### src/rtl/accel_frame_rx.sv
// accel_frame_rx: 8N1 deserializer plus 2-byte packet assembler producing a 14-bit sample.
module accel_frame_rx #(
    parameter int unsigned BAUD_DIV = 868,
    parameter int unsigned HALF_DIV = 434,
    parameter int unsigned PKT_TMO  = 17360
) (
    input  logic        clk,
    input  logic        rst_n,
    input  logic        RX_A,
    output logic [13:0] Xmeas,
    output logic        accel_vld,
    output logic        frm_err
);

    localparam int unsigned CNT_W = $clog2(BAUD_DIV);
    localparam int unsigned TMO_W = $clog2(PKT_TMO + 1);

    typedef enum logic [1:0] {B_IDLE, B_START, B_DATA, B_STOP} bit_state_e;
    typedef enum logic       {P_WAIT_HI, P_WAIT_LO}             pkt_state_e;

    logic             rx_meta_q, rx_s_q, rx_prev_q;
    logic [2:0]       arm_q;
    logic             fall_edge;

    bit_state_e       bit_state_q, bit_state_d;
    logic [CNT_W-1:0] baud_cnt_q, baud_cnt_d;
    logic [2:0]       bit_idx_q, bit_idx_d;
    logic [7:0]       shift_q, shift_d;
    logic             byte_rdy_q, byte_rdy_d;
    logic             byte_err_q, byte_err_d;

    pkt_state_e       pkt_state_q, pkt_state_d;
    logic [5:0]       hi_q, hi_d;
    logic [TMO_W-1:0] tmo_cnt_q, tmo_cnt_d;
    logic [13:0]      xmeas_q, xmeas_d;
    logic             accel_vld_q, accel_vld_d;
    logic             frm_err_q, frm_err_d;

    // Two-flop synchronizer, edge-detect history and post-reset arming
    // (arm_q keeps the reset value of the sync chain from faking a falling edge).
    always_ff @(posedge clk or negedge rst_n) begin
        if (!rst_n) begin
            rx_meta_q <= 1'b1;
            rx_s_q    <= 1'b1;
            rx_prev_q <= 1'b1;
            arm_q     <= 3'b000;
        end else begin
            rx_meta_q <= RX_A;
            rx_s_q    <= rx_meta_q;
            rx_prev_q <= rx_s_q;
            arm_q     <= {arm_q[1:0], 1'b1};
        end
    end

    assign fall_edge = arm_q[2] & rx_prev_q & ~rx_s_q;

    // Bit FSM state and datapath registers.
    always_ff @(posedge clk or negedge rst_n) begin
        if (!rst_n) begin
            bit_state_q <= B_IDLE;
            baud_cnt_q  <= '0;
            bit_idx_q   <= '0;
            shift_q     <= '0;
            byte_rdy_q  <= 1'b0;
            byte_err_q  <= 1'b0;
        end else begin
            bit_state_q <= bit_state_d;
            baud_cnt_q  <= baud_cnt_d;
            bit_idx_q   <= bit_idx_d;
            shift_q     <= shift_d;
            byte_rdy_q  <= byte_rdy_d;
            byte_err_q  <= byte_err_d;
        end
    end

    // Bit FSM next state: mid-bit sampling, LSB-first shift, stop-bit verdict.
    always_comb begin
        bit_state_d = bit_state_q;
        baud_cnt_d  = baud_cnt_q;
        bit_idx_d   = bit_idx_q;
        shift_d     = shift_q;
        byte_rdy_d  = 1'b0;
        byte_err_d  = 1'b0;
        case (bit_state_q)
            B_IDLE: begin
                if (fall_edge) begin
                    bit_state_d = B_START;
                    baud_cnt_d  = '0;
                end
            end
            B_START: begin
                if (baud_cnt_q == CNT_W'(HALF_DIV - 1)) begin
                    baud_cnt_d  = '0;
                    bit_idx_d   = '0;
                    bit_state_d = rx_s_q ? B_IDLE : B_DATA;
                end else begin
                    baud_cnt_d = baud_cnt_q + 1'b1;
                end
            end
            B_DATA: begin
                if (baud_cnt_q == CNT_W'(BAUD_DIV - 1)) begin
                    baud_cnt_d = '0;
                    shift_d    = {rx_s_q, shift_q[7:1]};
                    if (bit_idx_q == 3'd7) begin
                        bit_state_d = B_STOP;
                    end else begin
                        bit_idx_d = bit_idx_q + 1'b1;
                    end
                end else begin
                    baud_cnt_d = baud_cnt_q + 1'b1;
                end
            end
            B_STOP: begin
                if (baud_cnt_q == CNT_W'(BAUD_DIV - 1)) begin
                    baud_cnt_d  = '0;
                    byte_rdy_d  = rx_s_q;
                    byte_err_d  = ~rx_s_q;
                    bit_state_d = B_IDLE;
                end else begin
                    baud_cnt_d = baud_cnt_q + 1'b1;
                end
            end
            default: bit_state_d = B_IDLE;
        endcase
    end

    // Packet FSM state and output registers.
    always_ff @(posedge clk or negedge rst_n) begin
        if (!rst_n) begin
            pkt_state_q <= P_WAIT_HI;
            hi_q        <= '0;
            tmo_cnt_q   <= '0;
            xmeas_q     <= '0;
            accel_vld_q <= 1'b0;
            frm_err_q   <= 1'b0;
        end else begin
            pkt_state_q <= pkt_state_d;
            hi_q        <= hi_d;
            tmo_cnt_q   <= tmo_cnt_d;
            xmeas_q     <= xmeas_d;
            accel_vld_q <= accel_vld_d;
            frm_err_q   <= frm_err_d;
        end
    end

    // Packet FSM next state: pair high/low bytes, flag stop errors and inter-byte timeouts.
    always_comb begin
        pkt_state_d = pkt_state_q;
        hi_d        = hi_q;
        tmo_cnt_d   = tmo_cnt_q;
        xmeas_d     = xmeas_q;
        accel_vld_d = 1'b0;
        frm_err_d   = 1'b0;
        case (pkt_state_q)
            P_WAIT_HI: begin
                if (byte_rdy_q) begin
                    hi_d        = shift_q[5:0];
                    tmo_cnt_d   = '0;
                    pkt_state_d = P_WAIT_LO;
                end else if (byte_err_q) begin
                    frm_err_d = 1'b1;
                end
            end
            P_WAIT_LO: begin
                if (byte_rdy_q) begin
                    xmeas_d     = {hi_q, shift_q};
                    accel_vld_d = 1'b1;
                    pkt_state_d = P_WAIT_HI;
                end else if (byte_err_q) begin
                    frm_err_d   = 1'b1;
                    pkt_state_d = P_WAIT_HI;
                end else if ((tmo_cnt_q == TMO_W'(PKT_TMO)) && (bit_state_q == B_IDLE)) begin
                    frm_err_d   = 1'b1;
                    pkt_state_d = P_WAIT_HI;
                end else if (tmo_cnt_q != TMO_W'(PKT_TMO)) begin
                    tmo_cnt_d = tmo_cnt_q + 1'b1;
                end
            end
            default: pkt_state_d = P_WAIT_HI;
        endcase
    end

    assign Xmeas     = xmeas_q;
    assign accel_vld = accel_vld_q;
    assign frm_err   = frm_err_q;

endmodule

### config.mk
export PLATFORM = asap7
export DESIGN_NAME = accel_frame_rx
export DESIGN_NICKNAME = d
export VERILOG_FILES = /design/src/rtl/accel_frame_rx.sv
export SDC_FILE = /design/constraint.sdc
export NUM_CORES = 1
export LEC_CHECK = 0
export CORE_UTILIZATION = 40
export CORNER = BC
export CTS_CLUSTER_DIAMETER = 25
export DETAILED_ROUTE_END_ITERATION = 8
export DONT_BUFFER_PORTS = 1
export PLACE_DENSITY = 0.63
export SYNTH_ARGS = -nofsm -noshare
export SYNTH_HDL_FRONTEND = slang
export SYNTH_SLANG_ARGS = --single-unit
### constraint.sdc
# times in ps, capacitances in fF
create_clock -name clk -period 170 [get_ports clk]
set_input_delay 17 -clock clk [delete_from_list [all_inputs] [get_ports clk]]
set_output_delay 17 -clock clk [all_outputs]
set_load 1 [all_outputs]
# Word-level counts from Yosys, hierarchy flattened
# Index checks and enable logic that the tools add are counted.
# Widths: inputs -> output; s select.
# classes
add_sub_neg	3
eq_ne	19
muxes	37
bitwise	4
n_reduce_logical	10
# ops
operator	count
$mux 15	5
$mux 10	3
$pmux 10 s3	1
$pmux 15 s2	1
$ne 2x2->1 const B	10
$add 15x1->15 const B	1
$eq 15x15->1 const B	1
$ne 15x15->1 const B	1
$mux 1	14
$mux 2	6
$add 10x1->10 const B	1
$eq 10x10->1 const B	1
$eq 10x9->1 const B	1
$reduce_and 5->1	2
$mux 3	3
$pmux 2 s4	1
$pmux 3 s2	1
$reduce_and 2->1	3
$eq 2x2->1 const B	2
$pmux 1 s2	2
$reduce_and 4->1	1
$add 3x1->3 const B	1
$eq 3x3->1 const B	1
$and 1x1->1	2
7 further kinds	8
# totals
register_bits	69
in_bits	3
output_inout_bits	16
word_cells	89

# Logic depth before layout (Yosys ltp)
# Gate-level depths: netlist (run 1).
# depth
depth_word	6
depth_mapped	6
ltp_nobuf	5

# Least setup slack after synthesis (run 1)
# Ideal clock, no wire load.
# synth_timing
path_kind	flip-flop to flip-flop
start	register baud_cnt_q[4]
end	register shift_q[1]
arrival_ps	180.5
required_time_ps	154.9
path_slack_ps	-25.6
stages_incl_launch_ff	7
path_buffers	1
cell_sequence	DFFASRHQNx1 -> INVx1 -> OR4x1 -> OR5x1 -> BUFx3 -> AND2x2 -> AOI21x1
# synth_between
elab_chain_len	2
# synth_rtl
element	line_no	text
start: declaration	26	logic [CNT_W-1:0] baud_cnt_q, baud_cnt_d;
start signal: assignment	68	baud_cnt_q <= baud_cnt_d;
$eq 10x10->1	101	if (baud_cnt_q == CNT_W'(BAUD_DIV - 1)) begin
$reduce_and 2->1 (no source line)	--	
end signal: assignment	70	shift_q <= shift_d;
end: declaration	28	logic [7:0] shift_q, shift_d;
# No other way between the ends.
# A chain may end at the register's enable or synchronous reset.

# Worst setup path after layout (run 1)
# layout_timing
start	register baud_cnt_q[4]
end	register shift_q[2]
# The elaborated chain is that of the path after synthesis.

==> results of run 1 <==
logic make-up (layout without fill, tap and decap cells):
family	after synthesis	after routing	share of synthesized area [%]
flops	69	69	52.2
xor+xnor	5	5	1.63
compound gates	76	77	18.3
other cells	1	70	0.0872
simple gates	115	115	21.5
buf+inv	55	145	6.31
cell usage after synthesis:
| library cell | n | area [um^2] |
|---|---|---|
| AND2x2_ASAP7_75t_R | 15 | 1.31 |
| AND3x1_ASAP7_75t_R | 17 | 1.49 |
| AND3x2_ASAP7_75t_R | 2 | 0.204 |
| AND4x1_ASAP7_75t_R | 8 | 0.816 |
| AND5x1_ASAP7_75t_R | 3 | 0.350 |
| AO21x1_ASAP7_75t_R | 7 | 0.612 |
| AO21x2_ASAP7_75t_R | 2 | 0.204 |
| AO31x2_ASAP7_75t_R | 2 | 0.467 |
| AOI211x1_ASAP7_75t_R | 2 | 0.350 |
| AOI21x1_ASAP7_75t_R | 17 | 1.98 |
| AOI22x1_ASAP7_75t_R | 1 | 0.146 |
| BUFx2_ASAP7_75t_R | 7 | 0.510 |
| BUFx3_ASAP7_75t_R | 3 | 0.262 |
| BUFx6f_ASAP7_75t_R | 4 | 0.583 |
| DFFASRHQNx1_ASAP7_75t_R | 69 | 26.2 |
| INVx1_ASAP7_75t_R | 40 | 1.75 |
| INVx2_ASAP7_75t_R | 1 | 0.0583 |
| NAND2x1_ASAP7_75t_R | 24 | 2.10 |
| NOR2x1_ASAP7_75t_R | 10 | 0.875 |
| NOR2x2_ASAP7_75t_R | 1 | 0.146 |
| NOR3x1_ASAP7_75t_R | 1 | 0.160 |
| OA211x2_ASAP7_75t_R | 10 | 1.17 |
| OA21x2_ASAP7_75t_R | 18 | 1.84 |
| OA31x2_ASAP7_75t_R | 4 | 0.875 |
| OAI21x1_ASAP7_75t_R | 13 | 1.52 |
| OR2x2_ASAP7_75t_R | 6 | 0.525 |
| OR3x1_ASAP7_75t_R | 11 | 0.962 |
| OR4x1_ASAP7_75t_R | 8 | 0.816 |
| OR5x1_ASAP7_75t_R | 9 | 1.05 |
| TIEHIx1_ASAP7_75t_R | 1 | 0.0437 |
| XNOR2x1_ASAP7_75t_R | 1 | 0.175 |
| XNOR2x2_ASAP7_75t_R | 3 | 0.481 |
| XOR2x2_ASAP7_75t_R | 1 | 0.160 |
routing by layer:
metal | share of wire [%] | track usage [%] | vias to the layer above | wire length, um
M1 | - | - | 1345 | -
M2 | 39 | 14.3 | 1962 | 334
M3 | 52 | 12.9 | 136 | 444
M4 | 7.0 | 2.31 | 25 | 60
M5 | 2.4 | 1.92 | 0 | 21
M6 | 0 | 0 | 0 | 0
M7 | 0 | 0 | - | 0
path summary, 6_finish.rpt:
check	startpoint	endpoint	slack (ps)	depth (start not counted)
worst max-delay path	baud_cnt_q[4]$_DFFE_PN0P_	shift_q[2]$_DFFE_PN0P_	-12	6
min in group clk	RX_A	rx_meta_q$_DFF_PN1_	13	5
max in group asynchronous	rst_n	rx_meta_q$_DFF_PN1_	86	1
worst min register to register	rx_meta_q$_DFF_PN1_	rx_s_q$_DFF_PN1_	31	1
worst max register to register	baud_cnt_q[4]$_DFFE_PN0P_	shift_q[2]$_DFFE_PN0P_	-12	6
worst min-delay path	rst_n	Xmeas[6]$_DFFE_PN0P_	4	1
stage by stage:
| step | instance area (um^2) | worst slack, ps | TNS [ps] | util (%) |
|---|---|---|---|---|
| final | 64.9 | -12.4 | -265 | 52.7 |
| after global routing | 64.9 | -18.8 | -437 | 52.7 |
| after CTS | 64.3 | -12.3 | -262 | 52.2 |
| after detailed placement | 60.6 | -14.7 | -260 | 49.2 |
| after global placement | 60.6 | -11.8 | -220 | 49.2 |
| after floorplan | 53.9 | -21.5 | -390 | - |
worst max-delay path: stages, from the launching register on:
cell                     delay, ps
DFFASRHQNx1_ASAP7_75t_R         50
INVx2_ASAP7_75t_R                8
OR4x1_ASAP7_75t_R               33
OR5x1_ASAP7_75t_R               34
BUFx3_ASAP7_75t_R               20
AND2x4_ASAP7_75t_R              14
AOI21x1_ASAP7_75t_R              8
final cells by class:
cell class              count  area share [%]
clock buffers              11            2.13
clock inverters             5           0.741
inverters                  41            2.88
multi-input cells         197            33.3
flip-flops and latches     69            40.3
well taps                  82            3.68
tie cells                  70            4.72
repair buffers             88            12.2
registers in the layout (all words and copies together) (netlist names), 2 cells and up:
name	count
Xmeas	14
arm_q	3
bit_idx_q	3
tmo_cnt_q	15
shift_q	8
baud_cnt_q	10
hi_q	6
bit_state_q	2
power breakdown:
| group | switching (mW) | leakage [nW] | internal (mW) | total, mW |
|---|---|---|---|---|
| clock network | 0.247 | 1.52 | 0.226 | 0.473 |
| logic | 0.199 | 28.3 | 0.208 | 0.407 |
| registers | 0.0263 | 7.04 | 0.409 | 0.435 |
| total | 0.472 | 36.9 | 0.843 | 1.32 |
timing repair:
item,in CTS,in global routing
setup buffers,12,5
hold buffers,5,1
endpoints found under the hold margin,70,1
cloned,2,0
resized for setup,6,2
endpoints found under the setup margin,39,39
pin swaps,28,13
==> run metrics, run 1 <==
share of cells above drive strength 1 37.0%; Clock Sinks 69; count of inserted antenna diode cells 0; multi-input combinational cell area 21.6 um^2; count of final max-slew check failures 0; DRC violation total after the first TritonRoute iteration 114; RSZ-0062 raised after global routing yes; CP Class flop to flop; number of flip-flops and latches in the synthesized netlist 69; number of clock buffers inserted by TritonCTS 9; maximum fanout along the worst path 4; global-route wire length before repair 1470 um; nets 479; Syn Area/Cell 0.156 um^2; Worst Setup Slack, final -12.4 ps; summed instance area of the synthesized netlist 50.1 um^2; Row Count 41; GRT Overall Usage 6.39%; element type at the critical path start flop; cell count after synthesis 321; yosys synthesis warning count 1; Residual DRC 0; Hold Violations, Final 0; die extent in x 13.2 um; Final setup violation count 36; total global routing overflow 0; cell at the root of the clock tree BUFx4_ASAP7_75t_R; final RePlAce weighted congestion 0.531; total wirelength of the detailed-routed design 860 um; number of violations of the max-capacitance limit 0; Power Dens Cells 20300 nW/um^2; failing checks setup timing; skew final 3.20 ps; most common cell after layout, fill and taps aside BUFx3_ASAP7_75t_R; # placed instances 522; buffer levels on the longest clock path 2; maximum clock frequency 5480 MHz; number of H-tree levels 3; vias per cell 6.16; data arrival time at the worst-slack endpoint 216 ps; clock latency of the later-clocked register in the worst-skew pair 48 ps; CTS clk-pin slew, worst paths 19 ps; total number of vias 3468; First-pass DRT Iterations 3; die boundary height 13.2 um; vias in the first global route 3244; measured slew at the worst slew-check pin 244 ps; worst rel slew slack 23.9%; Routed WL per cell 1.53 um; Hold Crit Class input port to asynchronous set/reset pin; leading cell types in the layout, fill and taps excluded BUFx3_ASAP7_75t_R (76), TIEHIx1_ASAP7_75t_R (70), DFFASRHQNx1_ASAP7_75t_R (69); Die ar. 174 um^2; time the final worst path needs with I/O delays and setup 182 ps; initial cell density of the core 40.7%; number of standard cells in the layout, taps in and fillers out 563; area of the core 123 um^2; area delta synth->final 29.4%; FF/Latch Area 26.2 um^2; result of the run complete, but fails checks; sequential fraction of the synthesis area 52.2%; static leakage power 36.9 nW; hpwl dp 625 um; number of I/O pins 19; Tcrit/Tclk final 107%; number of nets with antenna violations after routing 0; count of buffers from port buffering 0; post-layout power 1.32 mW; maximum number of pins on one net before global-route repair 70; worst IR drop on VDD 0.0109 V; Unique masters post-synth 33; Worst Setup End Kind flop; Critical Path RT 204 ps; fill cell count 624; Hold Slack 3.99 ps; clock tree from TritonCTS done
No activity file was read; power rests on OpenSTA's default activity.
==> run 2, diff against run 1 <==
Settings changed: CELL_PAD_IN_SITES_DETAIL_PLACEMENT from default to 0, CELL_PAD_IN_SITES_GLOBAL_PLACEMENT from default to 1, PLACE_DENSITY 0.63 to 0.72.
==> run metrics, run 2 (same netlist as run 1, synthesis figures left out) <==
RSZ-0062 raised after global routing yes; launch point of the worst reg-to-reg path tmo_cnt_q[0]$_DFFE_PN0P_; number of violations of the max-capacitance limit 0 (unchanged); maximum number of pins on one net before global-route repair 70 (unchanged); nets 473 (-1.3%); Worst Setup Slack, final -15.3 ps (-2.91 ps); Tcrit/Tclk final 109% (+1.7 points); count of buffers from port buffering 0 (unchanged); worst rel slew slack 23.1% (-0.81 points); list of cells traversed by the critical path BUFx3 -> AND4x1 -> AND5x2 -> BUFx3 -> AND4x1 -> NAND2x1 -> AOI21x1; GRT Overall Usage 6.43% (+0.038 points); aggregate negative setup slack -351 ps (-85.8 ps); failing checks setup timing; Clock Sinks 69 (unchanged); Final setup violation count 37 (+2.8%); total number of vias 3443 (-0.72%); count of inserted antenna diode cells 0 (unchanged); total wirelength of the detailed-routed design 869 um (+1.0%); count of final max-slew check failures 0 (unchanged); data arrival time at the worst-slack endpoint 219 ps (+3 ps); hpwl dp 630 um (+0.82%); DRT M2 WL 339 um (+1.5%); initial cell density of the core 40.7% (unchanged); share of cells above drive strength 1 35.9% (-1.1 points); M4 Routed Length 60 um (unchanged); number of flip-flops under the largest register name 15 (unchanged); clock latency of the later-clocked register in the worst-skew pair 47 ps (about the same); global-route wire length before repair 1470 um (-0.27%); number of clock buffers inserted by TritonCTS 9 (unchanged); start point of the critical path tmo_cnt_q[0]$_DFFE_PN0P_; CP Class flop to flop; Power Dens Cells 18700 nW/um^2 (-7.9%); multi-input combinational cell area 21.6 um^2 (about the same); Worst Setup End Kind flop; M3 Routed Length 444 um (unchanged); CTS clk-pin slew, worst paths 17 ps (-2 ps); top register by number of flip-flops tmo_cnt_q; maximum fanout along the worst path 3 (-1); buffer levels on the longest clock path 2 (unchanged); total global routing overflow 0 (unchanged); maximum clock frequency 5400 MHz (-1.6%); Hold Violations, Final 0 (unchanged); Final Instance Area 63.8 um^2 (-1.6%); number of I/O pins 19 (unchanged); number of buffers and inverters on the critical path 2 (unchanged); delay of the slowest cell on the worst path 48 ps (-3 ps); internal reg-to-reg setup slack -15 ps (-3 ps); area delta synth->final 27.3%; post-placement cell area 60.7 um^2 (+0.24%); vias per cell 6.19 (+0.53%); Hold Crit Start RX_A; worst IR drop on VDD 0.00671 V (-38%); time the final worst path needs with I/O delays and setup 185 ps (+2.91 ps); FF/Latch Area 26.2 um^2 (unchanged); Routed WL per cell 1.56 um (+2.3%); result of the run complete, but fails checks; leading cell types in the layout, fill and taps excluded BUFx3_ASAP7_75t_R (72), TIEHIx1_ASAP7_75t_R (70), DFFASRHQNx1_ASAP7_75t_R (69); final RePlAce weighted congestion 0.512 (-3.5%); First-pass DRT Iterations 2 (-1); skew final 3.71 ps (+0.516 ps); vias in the first global route 3259 (+0.46%); cell at the root of the clock tree BUFx4_ASAP7_75t_R; fill cell count 631 (+1.1%); clock tree from TritonCTS done; static leakage power 35.8 nW (-2.9%); number of H-tree levels 3 (unchanged); Die ar. 174 um^2 (unchanged); DRC violation total after the first TritonRoute iteration 121 (+6.1%); Critical Path RT 204 ps (about the same); area of the core 123 um^2 (unchanged); Residual DRC 0 (unchanged); number of nets with antenna violations after routing 0 (unchanged); Hold Crit Class input port to flop; die boundary height 13.2 um (unchanged); family of cells with the greatest summed delay on the critical path simple AND/OR/NAND/NOR gates; Row Count 41 (unchanged); Critical Path Slowest Stage Cell DFFASRHQNx1_ASAP7_75t_R; measured slew at the worst slew-check pin 246 ps (+2.60 ps); most common cell after layout, fill and taps aside BUFx3_ASAP7_75t_R; element type at the critical path start flop; die extent in x 13.2 um (unchanged)
[run 2: timing repair]
item / 4_1_cts / 5_1_grt
pin swaps: 20 / 6
cloned: 2 / 1
resized for setup: 2 / 3
setup buffers: 9 / 1
setup endpoints to repair: 41 / 42
endpoints found under the hold margin: 70 / 0
hold buffers: 5 / 0
[run 2: cell type report]
type / count / share of cell area (%)
sequential: 69 / 41.0
multi-input combinational: 198 / 33.9
timing repair buffer: 81 / 11.4
tie: 70 / 4.80
tap: 82 / 3.75
inverter: 41 / 2.92
clock buffer: 12 / 1.94
clock inverter: 3 / 0.411
[run 2: report_power, final]
part           switching [mW]  internal [mW]  leakage (nW)
combinational           0.190          0.172          27.7
sequential             0.0257          0.409          7.04
clock                   0.215          0.178          1.12
total                   0.431          0.760          35.8
[run 2: worst register-to-register path, delay by kind of cell (launching register included)]
kind / cells / stage delay, ps
and+or+nand+nor: 4 / 84
DFF: 1 / 48
buffers and inverters: 2 / 31
AOI/OAI and AO/OA: 1 / 10
[run 2: final timing paths]
check | depth (start not counted) | to
max in group asynchronous | 1 | rx_prev_q$_DFF_PN1_
max reg2reg | 7 | frm_err$_DFF_PN0_
min | 4 | rx_meta_q$_DFF_PN1_
max | 7 | frm_err$_DFF_PN0_
min reg2reg | 1 | arm_q[2]$_DFF_PN0_
min in group asynchronous | 1 | tmo_cnt_q[12]$_DFFE_PN0P_
[run 2: through the flow]
| step | power [mW] | utilization [%] | cells | hold slack (ps) | worst slack [ps] |
|---|---|---|---|---|---|
| after floorplan | 0.692 | - | 390 | -8.79 | -21.5 |
| after global routing | 1.24 | 51.8 | 556 | -0.620 | -18.3 |
| after CTS | 1.19 | 51.6 | 554 | 1.59 | -14.0 |
| after detailed placement | 0.768 | 49.3 | 523 | 7.11 | -16.7 |
| final | 1.19 | 51.8 | 556 | 2.54 | -15.3 |
| after global placement | 0.768 | 49.3 | 523 | 7.08 | -15.1 |
[run 2: per-layer routing]
layer / GRT usage (%) / share of wire [%] / up-vias
M2: 14.0 / 39 / 1934
M7: 0 / 0 / -
M3: 13.0 / 51 / 152
M1: - / - / 1333
M5: 2.13 / 2.9 / 0
M4: 2.42 / 6.9 / 24
M6: 0 / 0 / 0
==> run 3, diff against run 2 <==
Settings changed: CTS_BUF_LIST from default to BUFx2_ASAP7_75t_R.
==> run metrics, run 3 (same netlist as run 1, synthesis figures left out) <==
post-layout power 1.11 mW (-6.6%); Power Dens Cells 17400 nW/um^2 (-6.6%); maximum fanout along the worst path 3 (unchanged); RSZ-0062 raised after global routing yes; fraction of power consumed by sequential logic 38.9% (+2.4 points); buffer levels on the longest clock path 2 (unchanged); die boundary height 13.2 um (unchanged); Hold Violations, Final 0 (unchanged); most common cell after layout, fill and taps aside BUFx3_ASAP7_75t_R; worst rel slew slack 24.3% (+1.2 points); vias in the first global route 3265 (+0.18%); count of buffers from port buffering 0 (unchanged); Hold Crit Class input port to asynchronous set/reset pin; time the final worst path needs with I/O delays and setup 187 ps (+1.56 ps); NetSw 432 uW (+0.30%); count of inserted antenna diode cells 0 (unchanged); post-layout utilization of the core 51.8% (unchanged); vias per cell 6.21 (+0.21%); GRT Overall Usage 6.39% (-0.044 points); number of flip-flops under the largest register name 15 (unchanged); CTS clk-pin slew, worst paths 23 ps (+7 ps); Critical Path RT 204 ps (about the same); die extent in x 13.2 um (unchanged); area delta synth->final 27.3% (unchanged); area of the core 123 um^2 (unchanged); worst IR drop on VDD 0.00594 V (-11%); Routed WL per cell 1.55 um (-0.54%); total number of vias 3469 (+0.76%); Final Instance Area 63.8 um^2 (unchanged); Residual DRC 0 (unchanged); leading cell types in the layout, fill and taps excluded BUFx3_ASAP7_75t_R (72), TIEHIx1_ASAP7_75t_R (70), DFFASRHQNx1_ASAP7_75t_R (69); part of the power in combinational logic 32.8% (+2.4 points); Worst Setup Slack, final -16.8 ps (-1.56 ps); clock latency of the later-clocked register in the worst-skew pair 47 ps (about the same); DRT M2 WL 340 um (+0.29%); number of I/O pins 19 (unchanged); failing checks setup timing; static leakage power 36.1 nW (+0.72%); global-route wire length before repair 1460 um (-0.75%); top register by number of flip-flops tmo_cnt_q; Clk pwr share 28.3% (-4.8 points); share of cells above drive strength 1 36.3% (+0.40 points); Row Count 41 (unchanged); number of nets with antenna violations after routing 0 (unchanged); post-placement cell area 60.7 um^2 (unchanged); result of the run complete, but fails checks; total wirelength of the detailed-routed design 869 um (unchanged); DRC violation total after the first TritonRoute iteration 92 (-24%); Clock Sinks 69 (unchanged); cell at the root of the clock tree BUFx2_ASAP7_75t_R; final RePlAce weighted congestion 0.512 (unchanged); CP Class flop to flop; hpwl dp 630 um (unchanged); clock tree from TritonCTS done; data arrival time at the worst-slack endpoint 221 ps (+2 ps); number of H-tree levels 3 (unchanged); maximum number of pins on one net before global-route repair 70 (unchanged); total global routing overflow 0 (unchanged); Final setup violation count 40 (+8.1%); number of violations of the max-capacitance limit 0 (unchanged); count of final max-slew check failures 0 (unchanged); element type at the critical path start flop; measured slew at the worst slew-check pin 242 ps (-3.83 ps); Die ar. 174 um^2 (unchanged); M4 Routed Length 59 um (-1.7%); Worst Setup End Kind flop; switching power as a share of total power 38.8% (+2.7 points); skew final 3.84 ps (+0.127 ps); maximum clock frequency 5350 MHz (-0.83%); nets 476 (+0.63%); Tcrit/Tclk final 110% (+0.92 points); Critical Path Slowest Stage Cell DFFASRHQNx1_ASAP7_75t_R; delay of the slowest cell on the worst path 49 ps (+2 ps); initial cell density of the core 40.7% (unchanged); cell-internal power 680 uW (-10%); First-pass DRT Iterations 3 (+1); list of cells traversed by the critical path BUFx3 -> AND4x1 -> AND5x2 -> BUFx3 -> AND4x1 -> NAND2x1 -> AOI21x1; Post-Place Worst Slack -16.7 ps (unchanged); number of clock buffers inserted by TritonCTS 9 (unchanged); M3 Routed Length 442 um (-0.45%)
==> run 3: cell count changes in the layout (fill, tap and decap cells not counted), sizes merged <==
cell,delta
BUF,+2
INV,+1
==> run 3: routing by layer <==
| metal | GRT usage (%) | vias up | share of wire [%] |
|---|---|---|---|
| M6 | 0 | 0 | 0 |
| M3 | 12.8 | 143 | 51 |
| M4 | 2.35 | 26 | 6.8 |
| M7 | 0 | - | 0 |
| M2 | 14.0 | 1961 | 39 |
| M1 | - | 1339 | - |
| M5 | 2.30 | 0 | 3.1 |
==> run 3: critical path, delay by kind of cell, from the launching register on <==
| family | cells | cell delay [ps] |
|---|---|---|
| flip-flops | 1 | 49 |
| AO/OA/AOI/OAI | 1 | 10 |
| buffers and inverters | 2 | 30 |
| AND/OR/NAND/NOR | 4 | 84 |
==> run 3: final cells by class <==
type                       count  area (um^2)
multi-input combinational    198         21.6
fill                         629         59.3
timing repair buffer          84         7.61
tap                           82         2.39
clock inverter                 4        0.321
sequential                    69         26.2
clock buffer                  11        0.802
inverter                      41         1.88
tie                           70         3.06
==> run 3: final timing paths <==
check | from | slack [ps] | to | depth (start not counted)
max | tmo_cnt_q[0]$_DFFE_PN0P_ | -17 | frm_err$_DFF_PN0_ | 7
min | rst_n | 10 | tmo_cnt_q[2]$_DFFE_PN0P_ | 1
max reg2reg | tmo_cnt_q[0]$_DFFE_PN0P_ | -17 | frm_err$_DFF_PN0_ | 7
min reg2reg | arm_q[1]$_DFF_PN0_ | 30 | arm_q[2]$_DFF_PN0_ | 1
max in group asynchronous | rst_n | 60 | rx_prev_q$_DFF_PN1_ | 1
min in group clk | RX_A | 14 | rx_meta_q$_DFF_PN1_ | 5
==> run 3: power groups by stage <==
stage	Sequential (mW)	Combinational [mW]	Clock (mW)
final	0.433	0.365	0.314
after global routing	0.436	0.382	0.342
after floorplan	0.448	0.244	0
after global placement	0.446	0.323	0
after CTS	0.433	0.359	0.321
after detailed placement	0.446	0.323	0
==> run 3: stage by stage <==
step                      std cells  setup TNS (ps)  hold slack (ps)
after detailed placement        523            -380             7.11
after floorplan                 390            -390            -8.79
after global placement          523            -333             7.08
after global routing            559            -574             9.66
after CTS                       555            -374             11.4
final                           559            -411             9.95
==> run 3: timing repair <==
item                                    4_1_cts  5_1_grt
resized for setup                             5        2
setup buffers                                 9        3
pin swaps                                    22        7
hold buffers                                  6        0
endpoints found under the setup margin       42       42
gates cloned                                  2        1
hold endpoints to repair                     70        0
